`src/rtl/dmem_responder_if.sv`:
```
// ----------------------------------------------------------------------------
// dmem_responder_if
// Purpose : Bundles the request and response valid/ready channels between the
//           core's load/store port (master) and the memory responder (slave).
// Signals :
//   req_valid / req_ready        request handshake
//   req_we, req_addr, req_wdata, request payload (store flag, byte address,
//   req_be                       store data, store byte enables)
//   rsp_valid / rsp_ready        response handshake
//   rsp_rdata, rsp_err           response payload (load data, error flag)
// ----------------------------------------------------------------------------
interface dmem_responder_if;
    logic        req_valid;
    logic        req_ready;
    logic        req_we;
    logic [31:0] req_addr;
    logic [31:0] req_wdata;
    logic [3:0]  req_be;
    logic        rsp_valid;
    logic        rsp_ready;
    logic [31:0] rsp_rdata;
    logic        rsp_err;

    modport master (
        output req_valid, req_we, req_addr, req_wdata, req_be, rsp_ready,
        input  req_ready, rsp_valid, rsp_rdata, rsp_err
    );

    modport slave (
        input  req_valid, req_we, req_addr, req_wdata, req_be, rsp_ready,
        output req_ready, rsp_valid, rsp_rdata, rsp_err
    );
endinterface

```
`src/rtl/dmem_responder.sv`:
```
// ----------------------------------------------------------------------------
// dmem_responder
// Purpose : Memory-side responder for a stalling load/store port. Accepts one
//           word request at a time, waits LATENCY cycles, performs the access
//           on an internal word array and returns load data or a store
//           acknowledge, flagging misaligned or out-of-range addresses.
// Params  : DEPTH_WORDS  words in the array (power of two, >= 2)
//           LATENCY      wait cycles between request accept and array access
// Ports   : CLK  clock, rising edge
//           RST  synchronous active-high reset
//           bus  dmem_responder_if.slave request/response channels
// ----------------------------------------------------------------------------
module dmem_responder #(
    parameter int DEPTH_WORDS = 64,
    parameter int LATENCY     = 2
) (
    input  logic             CLK,
    input  logic             RST,
    dmem_responder_if.slave  bus
);

    localparam int IDX_W = $clog2(DEPTH_WORDS);
    localparam int CNT_W = (LATENCY > 1) ? $clog2(LATENCY) : 1;
    localparam logic [CNT_W-1:0] CNT_LOAD = CNT_W'((LATENCY > 0) ? (LATENCY - 1) : 0);

    typedef enum logic [1:0] {
        ST_IDLE = 2'd0,
        ST_WAIT = 2'd1,
        ST_RESP = 2'd2
    } state_e;

    state_e            state_q, state_d;
    logic [CNT_W-1:0]  cnt_q, cnt_d;
    logic              we_q, we_d;
    logic [31:0]       addr_q, addr_d;
    logic [31:0]       wdata_q, wdata_d;
    logic [3:0]        be_q, be_d;
    logic              req_ready_q, req_ready_d;
    logic              rsp_valid_q, rsp_valid_d;
    logic [31:0]       rsp_rdata_q, rsp_rdata_d;
    logic              rsp_err_q, rsp_err_d;

    logic [31:0]       mem_q [DEPTH_WORDS];

    // Access operands: with zero latency the access happens on the accept
    // edge itself, so the live request fields are used in IDLE; otherwise the
    // latched copy is used.
    logic              acc_s;
    logic              acc_we_s;
    logic [31:0]       acc_addr_s;
    logic [31:0]       acc_wdata_s;
    logic [3:0]        acc_be_s;
    logic [IDX_W-1:0]  acc_idx_s;
    logic              acc_err_s;
    logic              wr_en_s;

    // Select access operands and classify the address
    always_comb begin
        if (state_q == ST_IDLE) begin
            acc_we_s    = bus.req_we;
            acc_addr_s  = bus.req_addr;
            acc_wdata_s = bus.req_wdata;
            acc_be_s    = bus.req_be;
        end else begin
            acc_we_s    = we_q;
            acc_addr_s  = addr_q;
            acc_wdata_s = wdata_q;
            acc_be_s    = be_q;
        end
        acc_idx_s = acc_addr_s[2 +: IDX_W];
        // Word address >= DEPTH_WORDS is equivalent to any bit above the index
        // field being set, because DEPTH_WORDS is a power of two.
        acc_err_s = (acc_addr_s[1:0] != 2'b00) || (acc_addr_s[31:2+IDX_W] != '0);
    end

    // Next-state and output logic of the IDLE/WAIT/RESP controller
    always_comb begin
        state_d     = state_q;
        cnt_d       = cnt_q;
        we_d        = we_q;
        addr_d      = addr_q;
        wdata_d     = wdata_q;
        be_d        = be_q;
        rsp_valid_d = rsp_valid_q;
        rsp_rdata_d = rsp_rdata_q;
        rsp_err_d   = rsp_err_q;
        acc_s       = 1'b0;

        case (state_q)
            ST_IDLE: begin
                if (bus.req_valid && req_ready_q) begin
                    we_d    = bus.req_we;
                    addr_d  = bus.req_addr;
                    wdata_d = bus.req_wdata;
                    be_d    = bus.req_be;
                    if (LATENCY == 0) begin
                        acc_s   = 1'b1;
                        state_d = ST_RESP;
                    end else begin
                        cnt_d   = CNT_LOAD;
                        state_d = ST_WAIT;
                    end
                end else begin
                    state_d = ST_IDLE;
                end
            end
            ST_WAIT: begin
                if (cnt_q == '0) begin
                    acc_s   = 1'b1;
                    state_d = ST_RESP;
                end else begin
                    cnt_d = cnt_q - CNT_W'(1);
                end
            end
            ST_RESP: begin
                if (bus.rsp_ready) begin
                    state_d     = ST_IDLE;
                    rsp_valid_d = 1'b0;
                    rsp_rdata_d = 32'h0000_0000;
                    rsp_err_d   = 1'b0;
                end else begin
                    state_d = ST_RESP;
                end
            end
            default: begin
                state_d = ST_IDLE;
            end
        endcase

        if (acc_s) begin
            rsp_valid_d = 1'b1;
            rsp_err_d   = acc_err_s;
            rsp_rdata_d = (!acc_err_s && !acc_we_s) ? mem_q[acc_idx_s] : 32'h0000_0000;
        end else begin
            rsp_valid_d = rsp_valid_d;
        end

        // Ready is registered from the next state so it never depends
        // combinationally on the request inputs.
        req_ready_d = (state_d == ST_IDLE);
    end

    // Gate the array write; reset on the access edge cancels the store
    always_comb begin
        wr_en_s = acc_s && acc_we_s && !acc_err_s && !RST;
    end

    // Controller, request latch and response registers
    always_ff @(posedge CLK) begin
        if (RST) begin
            state_q     <= ST_IDLE;
            cnt_q       <= '0;
            we_q        <= 1'b0;
            addr_q      <= 32'h0000_0000;
            wdata_q     <= 32'h0000_0000;
            be_q        <= 4'h0;
            req_ready_q <= 1'b0;
            rsp_valid_q <= 1'b0;
            rsp_rdata_q <= 32'h0000_0000;
            rsp_err_q   <= 1'b0;
        end else begin
            state_q     <= state_d;
            cnt_q       <= cnt_d;
            we_q        <= we_d;
            addr_q      <= addr_d;
            wdata_q     <= wdata_d;
            be_q        <= be_d;
            req_ready_q <= req_ready_d;
            rsp_valid_q <= rsp_valid_d;
            rsp_rdata_q <= rsp_rdata_d;
            rsp_err_q   <= rsp_err_d;
        end
    end

    // Byte-lane write port; array contents deliberately survive reset
    always_ff @(posedge CLK) begin
        if (wr_en_s) begin
            for (int b = 0; b < 4; b++) begin
                if (acc_be_s[b]) begin
                    mem_q[acc_idx_s][8*b +: 8] <= acc_wdata_s[8*b +: 8];
                end
            end
        end
    end

    assign bus.req_ready = req_ready_q;
    assign bus.rsp_valid = rsp_valid_q;
    assign bus.rsp_rdata = rsp_rdata_q;
    assign bus.rsp_err   = rsp_err_q;

endmodule
```
`src/flat_wrapper.sv`:
```
// flat-port wrapper written by rule: the top's interface ports become plain ports
module dmem_responder_flat 
#(
    parameter int DEPTH_WORDS = 64,
    parameter int LATENCY     = 2
)
  (CLK, RST, bus_req_valid, bus_req_we, bus_req_addr, bus_req_wdata, bus_req_be, bus_rsp_ready, bus_req_ready, bus_rsp_valid, bus_rsp_rdata, bus_rsp_err);
  dmem_responder_if bus_i ();
  input  logic CLK;
  input  logic RST;
  input wire logic [$bits(bus_i.req_valid)-1:0] bus_req_valid;
  input wire logic [$bits(bus_i.req_we)-1:0] bus_req_we;
  input wire logic [$bits(bus_i.req_addr)-1:0] bus_req_addr;
  input wire logic [$bits(bus_i.req_wdata)-1:0] bus_req_wdata;
  input wire logic [$bits(bus_i.req_be)-1:0] bus_req_be;
  input wire logic [$bits(bus_i.rsp_ready)-1:0] bus_rsp_ready;
  output wire logic [$bits(bus_i.req_ready)-1:0] bus_req_ready;
  output wire logic [$bits(bus_i.rsp_valid)-1:0] bus_rsp_valid;
  output wire logic [$bits(bus_i.rsp_rdata)-1:0] bus_rsp_rdata;
  output wire logic [$bits(bus_i.rsp_err)-1:0] bus_rsp_err;
  assign bus_i.req_valid = bus_req_valid;
  assign bus_i.req_we = bus_req_we;
  assign bus_i.req_addr = bus_req_addr;
  assign bus_i.req_wdata = bus_req_wdata;
  assign bus_i.req_be = bus_req_be;
  assign bus_i.rsp_ready = bus_rsp_ready;
  assign bus_req_ready = bus_i.req_ready;
  assign bus_rsp_valid = bus_i.rsp_valid;
  assign bus_rsp_rdata = bus_i.rsp_rdata;
  assign bus_rsp_err = bus_i.rsp_err;
  dmem_responder #(.DEPTH_WORDS(DEPTH_WORDS), .LATENCY(LATENCY)) u_core (.CLK(CLK), .RST(RST), .bus(bus_i));
endmodule
```
`config.mk`:
```
export PLATFORM = ihp-sg13g2
export DESIGN_NAME = dmem_responder_flat
export DESIGN_NICKNAME = d
export VERILOG_FILES = /design/src/rtl/dmem_responder_if.sv /design/src/rtl/dmem_responder.sv /design/src/flat_wrapper.sv
export SDC_FILE = /design/constraint.sdc
export NUM_CORES = 2
export LEC_CHECK = 0
export BUFFER_PORTS_ARGS = -buffer_cell sg13g2_buf_2
export CAP_MARGIN = 10
export CORE_MARGIN = 25
export CORE_UTILIZATION = 40
export DETAILED_ROUTE_END_ITERATION = 6
export GPL_TIMING_DRIVEN = 0
export HOLD_SLACK_MARGIN = 0.05
export PLACE_DENSITY = 0.62
export SLEW_MARGIN = 10
export SYNTH_ARGS = -nofsm -noshare
export SYNTH_HDL_FRONTEND = slang
export SYNTH_SLANG_ARGS = --single-unit
export TNS_END_PERCENT = 1
```
`constraint.sdc`:
```
create_clock -name CLK -period 2.4 [get_ports CLK]
set_input_delay 0.36 -clock CLK [delete_from_list [all_inputs] [get_ports CLK]]
set_output_delay 0.36 -clock CLK [all_outputs]
set_load 0.03 [all_outputs]
```
# Word-level counts from Yosys, hierarchy flattened
# Memory sizes are Yosys's and may differ from the RTL's.
# Index checks and enable logic that the tools add are counted.
dict set report word_totals {
  register_bits 107
  mem_bits_rw 2048
  n_memories 1
  latch_bits 0
  inputBits 73
  output_inout_bits 35
  word_cells 67
  romBits 0
}
dict set report classes {
  bitwise_logic 0
  magnitude_cmp 0
  n_mul 0
  n_reduce_logical 19
  muxes 33
  div_mod_pow 0
  shifts 0
  addsub 1
  n_eq_ne 3
}
# memory depth word_bits read_ports rd_ports_with_merged_regs wr line_no
set memory_table {}
lappend memory_table {u_core.mem_q 64 32 1 0 1 dmem_responder.sv:43} ;# logic [31:0] mem_q [DEPTH_WORDS];
# operator n
set ops {}
lappend ops {{$mux 32} 6}
lappend ops {{$reduce_bool 24->1} 1}
lappend ops {{$mux 1} 22}
lappend ops {{$reduce_bool 2->1} 4}
lappend ops {{$pmux 2 s3} 1}
lappend ops {{$reduce_and 2->1} 3}
lappend ops {{$logic_and 1x1->1} 5}
lappend ops {{$logic_not 2->1} 2}
lappend ops {{$mux 2} 2}
lappend ops {{$mux 4} 1}
lappend ops {{$logic_not 1->1} 3}
lappend ops {{$eq 2x1->1 const B} 1}
lappend ops {{$eq 2x2->1 const B} 1}
lappend ops {{$ne 2x2->1 const B} 1}
lappend ops {{$pmux 1 s2} 1}
lappend ops {{$logic_or 1x1->1} 1}
lappend ops {{$sub 1x1->1 const B} 1}

# Depth between registers and ports, before layout
dict set report logic_depth {
  depth_word 9
  mapped_depth 16
  ltp_nobuf 8
}

# Worst setup path after synthesis
# No wires, ideal clock.
dict set report synth_timing {
  path_type {input to register}
  startpoint {input bus_req_addr[3]}
  endpoint {register u_core.rsp_rdata_q[24], in the netlist u_core.bus.rsp_rdata[24]}
  n_path_buf 5
  t_required_ps 2269
  cell_stages 12
  arrival_time_ps 1652
  path_slack_ps 617
  cell_sequence {buf_1 -> buf_4 -> mux2_1 -> buf_4 -> buf_4 -> buf_2 -> mux2_1 -> a22oi_1 -> nand4_1 -> a221oi_1 -> and4_1 -> a22oi_1}
}
dict set report synth_via {
  elab_chain_len 4
}
# item line_no
set synth_lines {}
lappend synth_lines {{start: declaration} flat_wrapper.sv:13} ;# input wire logic [$bits(bus_i.req_addr)-1:0] bus_req_addr;
lappend synth_lines {{$mux 32} dmem_responder.sv:59} ;# if (state_q == ST_IDLE) begin
lappend synth_lines {{$mem_v2 64x32} -}
lappend synth_lines {{$mux 32} dmem_responder.sv:133} ;# rsp_rdata_d = (!acc_err_s && !acc_we_s) ? mem_q[acc_idx_s] : 32'h0000_0000;
lappend synth_lines {{$mux 32} dmem_responder.sv:130} ;# if (acc_s) begin
lappend synth_lines {{end signal: assignment} dmem_responder.sv:170} ;# rsp_rdata_q <= rsp_rdata_d;
lappend synth_lines {{end: declaration} dmem_responder.sv:40} ;# logic [31:0] rsp_rdata_q, rsp_rdata_d;
# Every way passes these cells.
# A chain may end at the register's enable or synchronous reset.

# Worst setup path after layout
dict set report layout_timing {
  startpoint {input bus_req_addr[3]}
  endpoint {register u_core.rsp_rdata_q[16], in the netlist u_core.bus.rsp_rdata[16]}
}
# Same word-level chain as after synthesis.

==> summary.md <==
| Metric | Value |
|---|---|
| Outcome | `finished, violations left` |
| Failing checks | `fanout limit, setup timing` |
| Placed inst area | `218000 um2` |
| Latest clock arrival within the worst-skew pair | `0.49 ns` |
| CTS Buf Count | `351` |
| Antenna-violating nets left | `0` |
| # rows | `184` |
| DRC | `0` |
| Max-fanout violation count | `29` |
| Pin count of the biggest net entering global routing | `17` |
| DRT Pass-1 Iters | `5` |
| Core ar. | `485000 um2` |
| Slowest CP cell | `nor2b_1` |
| Post-Layout Cell Count | `14000` |
| Routing usage on Metal2 | `0.374` |
| WL final | `874 mm` |
| Ranking of synthesized cells by area | `dfrbpq_1 (54%), o21ai_1 (9.7%), nand2_1 (7.4%), mux2_1 (7.4%), buf_16 (5.3%)` |
| Top cells by count, synth | `dfrbpq_1 (2155), o21ai_1 (2085), nand2_1 (1998)` |
| P_leak | `16.8 uW` |
| Relative max-transition margin | `0.573` |
| Design Area, Final | `249000 um2` |
| # nets final | `13900` |
| Mapped Cells | `10200` |
| Initial antenna violation count | `62` |
| Register area share after synthesis | `0.541` |
| Yosys warns | `1` |
| Critical Path RT | `2.72 ns` |
| Register bit total from synthesis | `2155` |
| CTS root buf | `buf_16` |
| Area delta synth->final | `27.7%` |
| Metal4 Track Usage GR | `0.0719` |
| Number of distinct library cells after synthesis | `38` |
| Tap cells | `0` |
| Final Hold Viols | `0` |
| Vias in the first global route | `89600` |
| Avg Cell Area, Syn | `19.2 um2` |
| Period utilization | `1.14` |
| Share of the synthesized area in the top cell type | `0.541` |
| Clk slew on worst S/H paths | `0.02 ns` |
| Vias | `102000` |
| Final setup vio count | `1192` |
| First DRT Iteration DRCs | `16500` |
| RSZ-0062 raised after global routing | `yes` |
| Grt ovf | `0` |
| Wire length per cell | `62.4 um` |
| # H-tree levels | `6` |
| Placer Congestion | `0.587` |
| Metal3 usage | `0.309` |
| Final WS setup | `-0.324 ns` |
| CP Launch Type | `input port` |
| Ys flop type | `dfrbpq_1` |
| Pre-CTS setup slack | `-2.36 ns` |
| Worst path cell trace | `buf_1, buf_4, buf_1, buf_2, buf_1, nor2b_1, nand3_1, a21oi_1, a221oi_1, nand4_1, a22oi_1, and4_2, o21ai_1` |
| Min Tclk post-route | `2.72 ns` |
| Pwr per Cell Area | `378 nW/um2` |
| CP most frequent cell | `buf_1` |
| Crit end category | `register` |
| DPL Wire Length | `682 mm` |
| Initial core utilization | `0.402` |
| Critical path class | `in -> reg` |
| FMAX | `367 MHz` |
| Worst Hold Class | `reg -> reg` |
| WP data arrival | `3.05 ns` |
| Max Fanout on Critical Path | `8` |
| Top-count cell post-synth | `dfrbpq_1` |
| Peak supply drop | `0.0120 V` |
| DIE HEIGHT | `749 um` |
| Skew final | `0.0202 ns` |
| Share of layout cells above drive strength 1 | `0.196` |
| Fin. max-slew vios | `0` |
| Global routing's busiest layer | `Metal2` |
| Total GRT Usage | `0.193` |
| Clock Path Buffers | `4` |
| Cell Area, Synth | `195000 um2` |
| IO Count | `108` |
| Max-cap violations | `0` |
| I/O Buffers | `100` |
| CTS tree | `built` |
| First-pass GRT wire length | `1080 mm` |
| Chip width | `749 um` |
| Slew @ Worst Pin | `1.07 ns` |
| DIE AREA | `560000 um2` |
| Slowest stage delay, CP | `0.59 ns` |
| Top cell type by total area after synthesis | `dfrbpq_1` |
| Setup TNS | `-66.65 ns` |
| Clock sinks | `2155` |
| Drt via density | `7.30` |
| Dpl cells | `13300` |
[layout by cell type, fill, tap and decap left out, types with 366 or more instances in the layout]
cell      Yosys  routed
a22oi_1     673     673
buf_1       303     440
buf_16      228     709
buf_2       228     551
buf_4       346     609
buf_8        75     366
dfrbpq_1   2155    2153
mux2_1      794     792
nand2_1    1998    1988
nand2_2     394     404
nand3_1     392     392
o21ai_1    2085    2085
tiehi         1    2155
[state kept, by name, summed over array words and instances (netlist names)]
signal and cells:
u_core.bus.rsp_valid 1, u_core.bus.req_ready 1, u_core.bus.rsp_err 1, u_core.bus.rsp_rdata 32
u_core.state_q 2, u_core.mem_q 2048, u_core.wdata_q 32, u_core.cnt_q 1
u_core.we_q 1, u_core.be_q 4, u_core.addr_q 32
[timing repair]
| action | CTS | global route |
|---|---|---|
| hold buffers | 72 | 0 |
| pin swaps | 109 | 98 |
| gates resized for setup | 1491 | 443 |
| setup buffers | 77 | 61 |
| setup endpoints to repair | 2149 | 1905 |
| endpoints found under the hold margin | 72 | 0 |
[cell type report]
cell class	count	area, um2
Multi-Input combinational cell	6837	68600
Sequential cell	2155	106000
Buffer	1172	23600
Clock buffer	394	17900
Tie cell	2155	15600
Timing Repair Buffer	1181	17500
Antenna cell	98	533
Inverter	8	50.8
Fill cell	26300	236000
[per-layer routing]
metal   wire, um  up-vias
Metal2    310000    48400
Metal4    147000     1865
Metal3    371000     9355
Metal5     46500        -
Metal1         -    42500
[power breakdown]
part           total, uW  internal, uW  switching (uW)
registers          48800         48800            29.6
logic               9070          2480            6590
clock network      36400         23900           12500
total              94200         75100           19100
[path summary, 6_finish.rpt]
kind	from	endpoint	slack, ns	cells after the start
worst max-delay path	bus_req_addr[3]	u_core.bus.rsp_rdata[16]	-0.32	13
worst min-delay path	u_core.mem_q[51][0]	u_core.mem_q[51][0]	0.28	2
worst max register to register	u_core.addr_q[4]	u_core.bus.rsp_rdata[28]	-0.17	14
worst min register to register	u_core.mem_q[51][0]	u_core.mem_q[51][0]	0.28	2
[logic make-up after synthesis]
family,synth area share
simple gates,0.127
compound gates,0.147
flops,0.541
buf+inv,0.110
mux,0.0748
other cells,0.0000372
[critical path: cells and delay by family]
family / cells / cell delay, ns
buffers and inverters: 5 / 1.23
and+or+nand+nor: 4 / 1.05
AOI/OAI and AO/OA: 4 / 0.39
[per-stage QoR]
| step | power, uW | hold slack, ns | utilization |
|---|---|---|---|
| 2_1_floorplan | 51600 | 0.261 | - |
| 3_3_place_gp | 55300 | 0.269 | 0.436 |
| 3_5_place_dp | 56400 | 0.274 | 0.450 |
| 4_1_cts | 92900 | 0.223 | 0.507 |
| 5_1_grt | 94700 | 0.220 | 0.513 |
| 6_report | 94200 | 0.277 | 0.514 |
Power figures use the tool's default switching activity.
